File: src/rtl/pwr_integ_pkg.sv
// Shared definitions for the power integrator: FSM state type, output width,
// end-to-end latency and the window-length helper.
package pwr_integ_pkg;

    typedef enum logic {
        IDLE = 1'b0,
        RUN  = 1'b1
    } state_t;

    localparam int unsigned OUT_W   = 32;
    // Registers from a sample presented with din_valid to pwr_valid.
    localparam int unsigned LATENCY = 4;
    localparam int unsigned LEN_W   = 16;

    // A programmed length of zero behaves as a one-sample window.
    function automatic logic [LEN_W-1:0] eff_len(input logic [LEN_W-1:0] len);
        return (len == '0) ? LEN_W'(1) : len;
    endfunction

endpackage

File: src/rtl/pwr_sq_sum.sv
// Squaring pipeline: registers I/Q, squares each, then sums I*I + Q*Q.
// Ports:
//   clk, rst (async active-low)
//   en         - low flushes the valid chain so in-flight samples are dropped
//   din_valid  - din_i/din_q valid this cycle
//   din_i/q    - signed IN_W samples
//   sum        - unsigned 2*IN_W sum of squares (lossless)
//   sum_valid  - sum is valid, LATENCY-1 cycles after din_valid
module pwr_sq_sum
    import pwr_integ_pkg::*;
#(
    parameter int unsigned IN_W = 16
) (
    input  logic                   clk,
    input  logic                   rst,
    input  logic                   en,
    input  logic                   din_valid,
    input  logic signed [IN_W-1:0] din_i,
    input  logic signed [IN_W-1:0] din_q,
    output logic [2*IN_W-1:0]      sum,
    output logic                   sum_valid
);

    localparam int unsigned SQ_W   = 2 * IN_W;
    localparam int unsigned STAGES = LATENCY - 1;

    logic signed [IN_W-1:0] i_q;
    logic signed [IN_W-1:0] q_q;
    logic [SQ_W-1:0]        ii_q;
    logic [SQ_W-1:0]        qq_q;
    logic [STAGES-1:0]      vld_q;

    logic signed [SQ_W-1:0] i_ext_c;
    logic signed [SQ_W-1:0] q_ext_c;
    logic signed [SQ_W-1:0] ii_c;
    logic signed [SQ_W-1:0] qq_c;

    // Sign-extend before multiplying so the product is a full-width signed square.
    always_comb begin
        i_ext_c = SQ_W'(i_q);
        q_ext_c = SQ_W'(q_q);
        ii_c    = i_ext_c * i_ext_c;
        qq_c    = q_ext_c * q_ext_c;
    end

    // Stage 1 input regs, stage 2 squares, stage 3 sum; valid chain alongside.
    always_ff @(posedge clk or negedge rst) begin
        if (!rst) begin
            i_q   <= '0;
            q_q   <= '0;
            ii_q  <= '0;
            qq_q  <= '0;
            sum   <= '0;
            vld_q <= '0;
        end else begin
            i_q   <= din_i;
            q_q   <= din_q;
            ii_q  <= $unsigned(ii_c);
            qq_q  <= $unsigned(qq_c);
            sum   <= ii_q + qq_q;
            vld_q <= en ? {vld_q[STAGES-2:0], din_valid} : '0;
        end
    end

    assign sum_valid = vld_q[STAGES-1];

endmodule

File: src/rtl/pwr_integ_32bit.sv
// Windowed power integrator: accumulates I*I + Q*Q over int_len valid samples
// and emits the (shifted) window total on a 32-bit output.
// Ports:
//   clk, rst (async active-low, release synchronised internally)
//   en         - integration enable; low aborts the current window
//   int_len    - samples per window (0 treated as 1), latched per window
//   din_valid, din_i, din_q - signed sample input
//   pwr_out    - window total >> SHIFT, held between pulses
//   pwr_valid  - one-cycle pulse when pwr_out updates
//   ovf        - sticky: a shifted window total exceeded 32 bits
// Build option: define PWR_INTEG_SAT_EN to saturate pwr_out to all-ones on
// overflow; otherwise pwr_out carries the low 32 bits.
module pwr_integ_32bit
    import pwr_integ_pkg::*;
#(
    parameter int unsigned IN_W  = 16,
    parameter int unsigned ACC_W = 48,
    parameter int unsigned SHIFT = 0
) (
    input  logic                   clk,
    input  logic                   rst,
    input  logic                   en,
    input  logic [LEN_W-1:0]       int_len,
    input  logic                   din_valid,
    input  logic signed [IN_W-1:0] din_i,
    input  logic signed [IN_W-1:0] din_q,
    output logic [OUT_W-1:0]       pwr_out,
    output logic                   pwr_valid,
    output logic                   ovf
);

    localparam int unsigned SQ_W = 2 * IN_W;
    // Total width always leaves room above OUT_W for the overflow test.
    localparam int unsigned TW   = (ACC_W > OUT_W) ? ACC_W : OUT_W + 1;

    logic [1:0]        sync_q;
    logic              rst_ok;
    logic              en_eff;

    logic [SQ_W-1:0]   sum;
    logic              sum_valid;

    state_t            state_q;
    logic [ACC_W-1:0]  acc_q;
    logic [LEN_W-1:0]  cnt_q;
    logic [LEN_W-1:0]  len_q;

    logic [LEN_W-1:0]  len_start_c;
    logic [LEN_W-1:0]  len_cur_c;
    logic              done_c;
    logic [TW-1:0]     total_c;
    logic [TW-1:0]     shifted_c;
    logic              ovf_c;
    logic [OUT_W-1:0]  out_c;

    // Assert asynchronously, release two edges later.
    always_ff @(posedge clk or negedge rst) begin
        if (!rst) begin
            sync_q <= '0;
        end else begin
            sync_q <= {sync_q[0], 1'b1};
        end
    end

    assign rst_ok = sync_q[1];
    assign en_eff = en & rst_ok;

    pwr_sq_sum #(
        .IN_W(IN_W)
    ) u_sq (
        .clk      (clk),
        .rst      (rst),
        .en       (en_eff),
        .din_valid(din_valid),
        .din_i    (din_i),
        .din_q    (din_q),
        .sum      (sum),
        .sum_valid(sum_valid)
    );

    // Window bookkeeping: the first sum of a window uses the live int_len.
    always_comb begin
        len_start_c = eff_len(int_len);
        len_cur_c   = (cnt_q == '0) ? len_start_c : len_q;
        done_c      = ({1'b0, cnt_q} + (LEN_W+1)'(1)) >= {1'b0, len_cur_c};
        total_c     = TW'(acc_q) + TW'(sum);
        shifted_c   = total_c >> SHIFT;
        ovf_c       = |shifted_c[TW-1:OUT_W];
`ifdef PWR_INTEG_SAT_EN
        out_c       = ovf_c ? '1 : shifted_c[OUT_W-1:0];
`else
        out_c       = shifted_c[OUT_W-1:0];
`endif
    end

    // Control FSM with accumulator, counter and registered outputs.
    always_ff @(posedge clk or negedge rst) begin
        if (!rst) begin
            state_q   <= IDLE;
            acc_q     <= '0;
            cnt_q     <= '0;
            len_q     <= LEN_W'(1);
            pwr_out   <= '0;
            pwr_valid <= 1'b0;
            ovf       <= 1'b0;
        end else begin
            pwr_valid <= 1'b0;
            case (state_q)
                IDLE: begin
                    acc_q <= '0;
                    cnt_q <= '0;
                    if (en_eff) begin
                        state_q <= RUN;
                    end
                end
                RUN: begin
                    if (!en_eff) begin
                        // Abort: partial window discarded, pwr_out holds.
                        state_q <= IDLE;
                        acc_q   <= '0;
                        cnt_q   <= '0;
                    end else if (sum_valid) begin
                        if (cnt_q == '0) begin
                            len_q <= len_start_c;
                        end
                        if (done_c) begin
                            acc_q     <= '0;
                            cnt_q     <= '0;
                            pwr_out   <= out_c;
                            pwr_valid <= 1'b1;
                            ovf       <= ovf | ovf_c;
                        end else begin
                            acc_q <= ACC_W'(total_c);
                            cnt_q <= cnt_q + LEN_W'(1);
                        end
                    end
                end
                default: begin
                    state_q <= IDLE;
                end
            endcase
        end
    end

endmodule
File: config.mk
export PLATFORM = asap7
export DESIGN_NAME = pwr_integ_32bit
export DESIGN_NICKNAME = d
export VERILOG_FILES = /design/src/rtl/pwr_integ_pkg.sv /design/src/rtl/pwr_sq_sum.sv /design/src/rtl/pwr_integ_32bit.sv
export SDC_FILE = /design/constraint.sdc
export NUM_CORES = 2
export LEC_CHECK = 0
export BUFFER_PORTS_ARGS = -buffer_cell BUFx4_ASAP7_75t_R
export CORE_MARGIN = 3
export CORE_UTILIZATION = 35
export CORNER = TC
export DETAILED_ROUTE_END_ITERATION = 10
export PLACE_DENSITY = 0.5
export SYNTH_ARGS = -nofsm -noshare
export SYNTH_HDL_FRONTEND = slang
export SYNTH_SLANG_ARGS = --single-unit
File: constraint.sdc
# times in ps, capacitances in fF
create_clock -name clk -period 2420 [get_ports clk]
set_clock_uncertainty 5 [all_clocks]
set_input_delay 484 -clock clk [delete_from_list [all_inputs] [get_ports clk]]
set_output_delay 484 -clock clk [all_outputs]
set_load 10 [all_outputs]
# Yosys cells after proc, flatten, opt, wreduce, memory -nomap -nowiden
# Index checks and enable logic that the tools add are counted.
[word_totals]
ramBits = 0
n_memories = 0
input_bits = 52
register_bits = 248
output_inout_bits = 34
word_cells = 46
rom_bits = 0
latch_bits = 0
[classes]
n_shift = 0
mul = 2
add_sub_neg = 4
n_bitwise = 3
n_lt_le_gt_ge = 1
eq_ne = 1
mux = 16
div = 0
reduce_logical = 5
[ops]
columns = ["cell", "n"]
rows = [
  ["48-bit 2-to-1 mux", 3],
  ["48-bit case mux with 2 select lines", 1],
  ["16-bit 2-to-1 mux", 5],
  ["16-bit by 16-bit multiplier with 32-bit output", 2],
  ["48-bit by 32-bit adder with 48-bit output", 1],
  ["32-bit adder", 1],
  ["16-bit logical NOT", 2],
  ["16-bit case mux with 2 select lines", 1],
  ["16-bit by 1-bit adder with 17-bit output (second input constant)", 1],
  ["17-bit by 16-bit greater-or-equal comparator with 1-bit output", 1],
  ["16-bit by 1-bit adder with 16-bit output (second input constant)", 1],
  ["16-bit OR reduction", 1],
  ["1-bit 2-to-1 mux", 5],
  ["4-bit AND reduction", 1],
  ["3-bit 2-to-1 mux", 1],
  ["3-bit by 2-bit inequality test with 1-bit output (second input constant)", 1],
  ["3-bit AND reduction", 1],
  ["1-bit AND", 1],
  ["1-bit NOT", 1],
  ["1-bit OR", 1],
]

# Logic depth before layout (Yosys ltp)
[depth]
depth_word = 8
depth_mapped = 30
depth_no_buf = 28

# Modules after synthesis
# From an unflattened synthesis, not the netlist that was laid out.
[unflattened]
hier_cells = 3472
area_unflattened_um2 = 441.657
[by_module_without_submodules]
columns = ["module", "instances", "cells_each", "area_each_um2", "seq_area_each_um2"]
rows = [
  ["pwr_sq_sum", 1, 2522, 313.135, 48.901],
  ["pwr_integ_32bit", 1, 950, 128.523, 44.352],
]

# Worst setup path before layout
# OpenSTA, ideal clock, no wires.
[synth_timing]
kind = "register to register"
startpoint = "register u_sq.q_q[7]"
endpoint = "register u_sq.qq_q[29]"
required_ps = 2396.1
n_path_buf = 3
setup_ps = 18.9
t_arrival_ps = 1073.3
setup_slack_ps = 1322.8
period_less_slack_ps = 1097.2
path_stages_with_launch = 30
path_cell_list = "DFFASRHQNx1 -> BUFx2 -> BUFx2 -> BUFx2 -> NOR2x1 -> FAx1 -> INVx1 -> FAx1 -> INVx1 -> FAx1 -> INVx1 -> FAx1 -> INVx1 -> FAx1 -> INVx1 -> FAx1 -> OA22x2 -> OR3x1 -> OA211x2 -> AO221x1 -> AO21x1 -> AND4x1 -> OR3x1 -> MAJx2 -> MAJx2 -> MAJx2 -> MAJx2 -> MAJx2 -> MAJx2 -> XOR2x2"
[synth_via]
elab_chain_len = 1
[synth_lines]
columns = ["element", "line", "text"]
rows = [
  ["start, declared", "pwr_sq_sum.sv:28", "logic signed [IN_W-1:0] q_q;"],
  ["start signal, assigned", "pwr_sq_sum.sv:57", "q_q <= din_q;"],
  ["16-bit by 16-bit multiplier with 32-bit output", "pwr_sq_sum.sv:43", "qq_c = q_ext_c * q_ext_c;"],
  ["named net u_sq.qq_c[29]", "pwr_sq_sum.sv:36", "logic signed [SQ_W-1:0] qq_c;"],
  ["end signal, assigned", "pwr_sq_sum.sv:59", "qq_q <= $unsigned(qq_c);"],
  ["end, declared", "pwr_sq_sum.sv:30", "logic [SQ_W-1:0] qq_q;"],
]
# The timed path passes the listed nets, and every way through them passes these cells.
# A chain may end at the register's enable or synchronous reset.

# Final worst setup path
[layout_timing]
startpoint = "register u_sq.q_q[15]"
endpoint = "register u_sq.qq_q[29]"
# The elaborated chain is that of the path after synthesis.

==> impl_metrics.py <==
metrics = {
    "status": {
        "status": "finished, final reports clean",
    },
    "placed_design": {
        "port_buffers": 85,
        "gp_congestion": 0.5725,
        "dpl.hpwl_um": 6581,
        "dpl.cell_count": 3779,
    },
    "synthesis": {
        "syn_area_um2": 421.5,
        "synthFlopType": "DFFASRHQNx1",
        "synth_top_area_cell": "DFFASRHQNx1",
        "yosysSeqAreaShare_pct": 22.13,
        "synth_area_leaders": "DFFASRHQNx1, FAx1, XNOR2x2",
        "synth_area_per_cell_um2": 0.1311,
        "synth.distinct_cells": 45,
        "yosys.area.top_type_share_pct": 22.13,
        "synth_seq_cells": 246,
        "synth_warnings": 1,
        "async_flop_share_pct": 100.0,
        "syn_inst": 3215,
    },
    "drt": {
        "viasPerCell": 6.788,
        "post_drt_wl_per_cell_um": 2.194,
        "drc": 0,
        "routed-via-count": 25880,
        "ant_nets": 0,
        "first_iter_violations": 529,
        "first_pass_iters": 5,
        "drt-total-wl_um": 8365,
    },
    "setup_path": {
        "path_buf_inv": 6,
        "worstSetupStartpoint": "u_sq.q_q[15]",
        "r2r-start": "u_sq.q_q[15]",
        "cp_top_family": "adder cells",
        "rrSetupSlack_ps": 1264,
        "startpoint_type": "register",
        "path_class": "register to register",
        "cp-end-kind": "register",
        "slowest_delay_ps": 92,
        "reg2reg_depth": 26,
        "cp.required_ps": 2488,
        "critPathSlowestCell": "INVx1",
        "worst-path-stages": 26,
        "worstReg2RegEnd": "u_sq.qq_q[29]",
        "cp.arrival_ps": 1224,
        "worstPathMaxFanout": 26,
    },
    "sta": {
        "fmax_mhz": 865.3,
        "hold_viol_final": 0,
        "slew_headroom_pct": 30.44,
        "rsz0062_at_grt": "false",
        "drv_slew": 0,
        "period_minus_slack_ps": 1156,
        "tns_ps": 0,
        "fin_crit_sh_pct": 47.76,
        "tightest_slew_ps": 222.6,
        "setup_viol": 0,
    },
    "cells_and_area": {
        "nNetsFinal": 3864,
        "antenna_cells": 0,
        "seqCellArea_um2": 93.25,
        "final_cells": 3813,
        "syn_to_final_growth_pct": 7.247,
        "drive_gt1_share_pct": 36.57,
        "multi_input_area_um2": 292.0,
        "fillers": 6056,
    },
    "clocking": {
        "cts.sinks": 246,
        "clockBufferDepth": 3,
        "hold_buffers": 0,
        "path_clk_slew_ps": 15,
        "cts_setup_buffers": 0,
        "cts_tree": "done",
        "cts_buffers": 19,
        "cts_root_buffer": "BUFx8",
        "htree_levels": 1,
        "cts_resized": 0,
        "worstSkewPairLatency_ps": 97,
    },
    "floorplan": {
        "core_um2": 1189,
        "rows": 127,
        "start_util_pct": 35.45,
        "die_h_um": 40.70,
        "io_pins": 86,
        "dieWidth_um": 40.70,
        "die-area_um2": 1657,
    },
    "hold_path": {
        "min-delay-start": "sync_q[0]",
        "whs_path_depth": 1,
        "hp-class": "register to register",
        "holdPathEnd": "sync_q[1]",
    },
    "global_routing": {
        "grt_pass1_vias": 24880,
        "grt.overflow.total": 0,
        "track_usage_pct": 6.088,
        "grt_max_degree": 95,
        "grt_pass1_wl_um": 13330,
    },
    "pwr": {
        "pwr_density_cell_nw_per_um2": 4121,
        "ir_worst_vdd_v": 0.002713,
        "power_leakage_nw": 312.3,
    },
    "run": {
        "drv_cap": 0,
    },
}
[per-stage QoR]
| stage | utilization (%) | power, mW | hold slack [ps] | setup slack, ps | cell area (µm²) |
|---|---|---|---|---|---|
| 6_report | 38.02 | 1.863 | 41.25 | 1264 | 452.0 |
| 5_1_grt | 38.02 | 1.957 | 41.32 | 1200 | 452.0 |
| 4_1_cts | 38.02 | 1.888 | 41.54 | 1247 | 452.0 |
| 3_5_place_dp | 37.36 | 1.774 | 41.92 | 1266 | 444.1 |
| 3_3_place_gp | 37.36 | 1.772 | 41.81 | 1270 | 444.1 |
| 2_1_floorplan | - | 1.634 | 41.63 | 1323 | 432.2 |
[power by group]
part,switching (mW),internal (mW)
clock,0.0496,0.0612
combinational,0.704,0.854
sequential,0.0310,0.163
[cells in the final DEF (no fill, tap or decap), types with 3 or more instances in the layout]
cell,count
AND2x2,135
AND3x1,38
AND4x1,13
AND5x1,6
AO21x1,102
AO221x1,14
AO22x1,15
AO32x1,28
AOI21x1,26
BUFx10,3
BUFx16f,16
BUFx3,33
BUFx4,84
BUFx8,7
DFFASRHQNx1,246
FAx1,330
INVx1,614
INVx4,4
MAJx2,207
NAND2x1,106
NOR2x1,263
OA211x2,29
OA21x2,116
OA22x2,9
OA31x2,7
OAI21x1,29
OAI22x1,38
OR2x2,108
OR3x1,67
OR4x1,20
OR5x1,8
TIEHIx1,247
XNOR2x2,314
XOR2x2,189
[cell families (layout without fill, tap and decap cells)]
logic type / Yosys count / count (layout) / synth area share [%]
simple gates: 769 / 769 / 16.23
buf+inv: 734 / 768 / 8.565
fa+ha+maj: 537 / 537 / 22.43
xor+xnor: 503 / 503 / 19.14
compound gates: 424 / 424 / 11.49
flops: 246 / 246 / 22.13
other cells: 2 / 248 / 0.02076
[metal layers]
layer	wire length, µm	vias to the layer above	track usage (%)
M1	-	9597	-
M2	3480	15450	14.54
M3	4308	747	12.94
M4	403	90	0.8651
M5	172	0	0.9572
M6	0	0	0
M7	0	-	0
[layout make-up]
cell class,count,share of cell area [%]
tie,248,2.400
timing repair buffer,119,2.606
multi-input combinational,2233,64.61
clock buffer,26,1.519
sequential,246,20.63
clock inverter,8,0.2258
inverter,615,5.961
tap,318,2.051
[state kept, by name, summed over array words and instances (netlist names)]
signal and cells:
cnt_q 16, u_sq.ii_q 31, ovf 1, u_sq.vld_q 3, sync_q 2, pwr_out 32
len_q 16, u_sq.qq_q 31, state_q 1, u_sq.sum 32, pwr_valid 1, u_sq.q_q 16
acc_q 48, u_sq.i_q 16
[worst max path at each step]
stage          slack (ps)       endpoint
2_1_floorplan        1323  u_sq.qq_q[29]
3_3_place_gp         1270  u_sq.qq_q[29]
3_5_place_dp         1266  u_sq.qq_q[29]
4_1_cts              1247  u_sq.qq_q[29]
5_1_grt              1200  u_sq.qq_q[29]
6_report             1264  u_sq.qq_q[29]
[synth_stat cells (8+ instances only)]
library cell / count
INVx1: 614
FAx1: 330
XNOR2x2: 314
NOR2x1: 263
DFFASRHQNx1: 246
MAJx2: 207
XOR2x2: 189
AND2x2: 135
OA21x2: 116
BUFx2: 110
OR2x2: 108
NAND2x1: 106
AO21x1: 102
OR3x1: 67
AND3x1: 38
OAI22x1: 38
OA211x2: 29
OAI21x1: 29
AO32x1: 28
AOI21x1: 26
OR4x1: 20
AO22x1: 15
AO221x1: 14
AND4x1: 13
OA22x2: 9
OR5x1: 8
(Power assumes the default switching activity.)
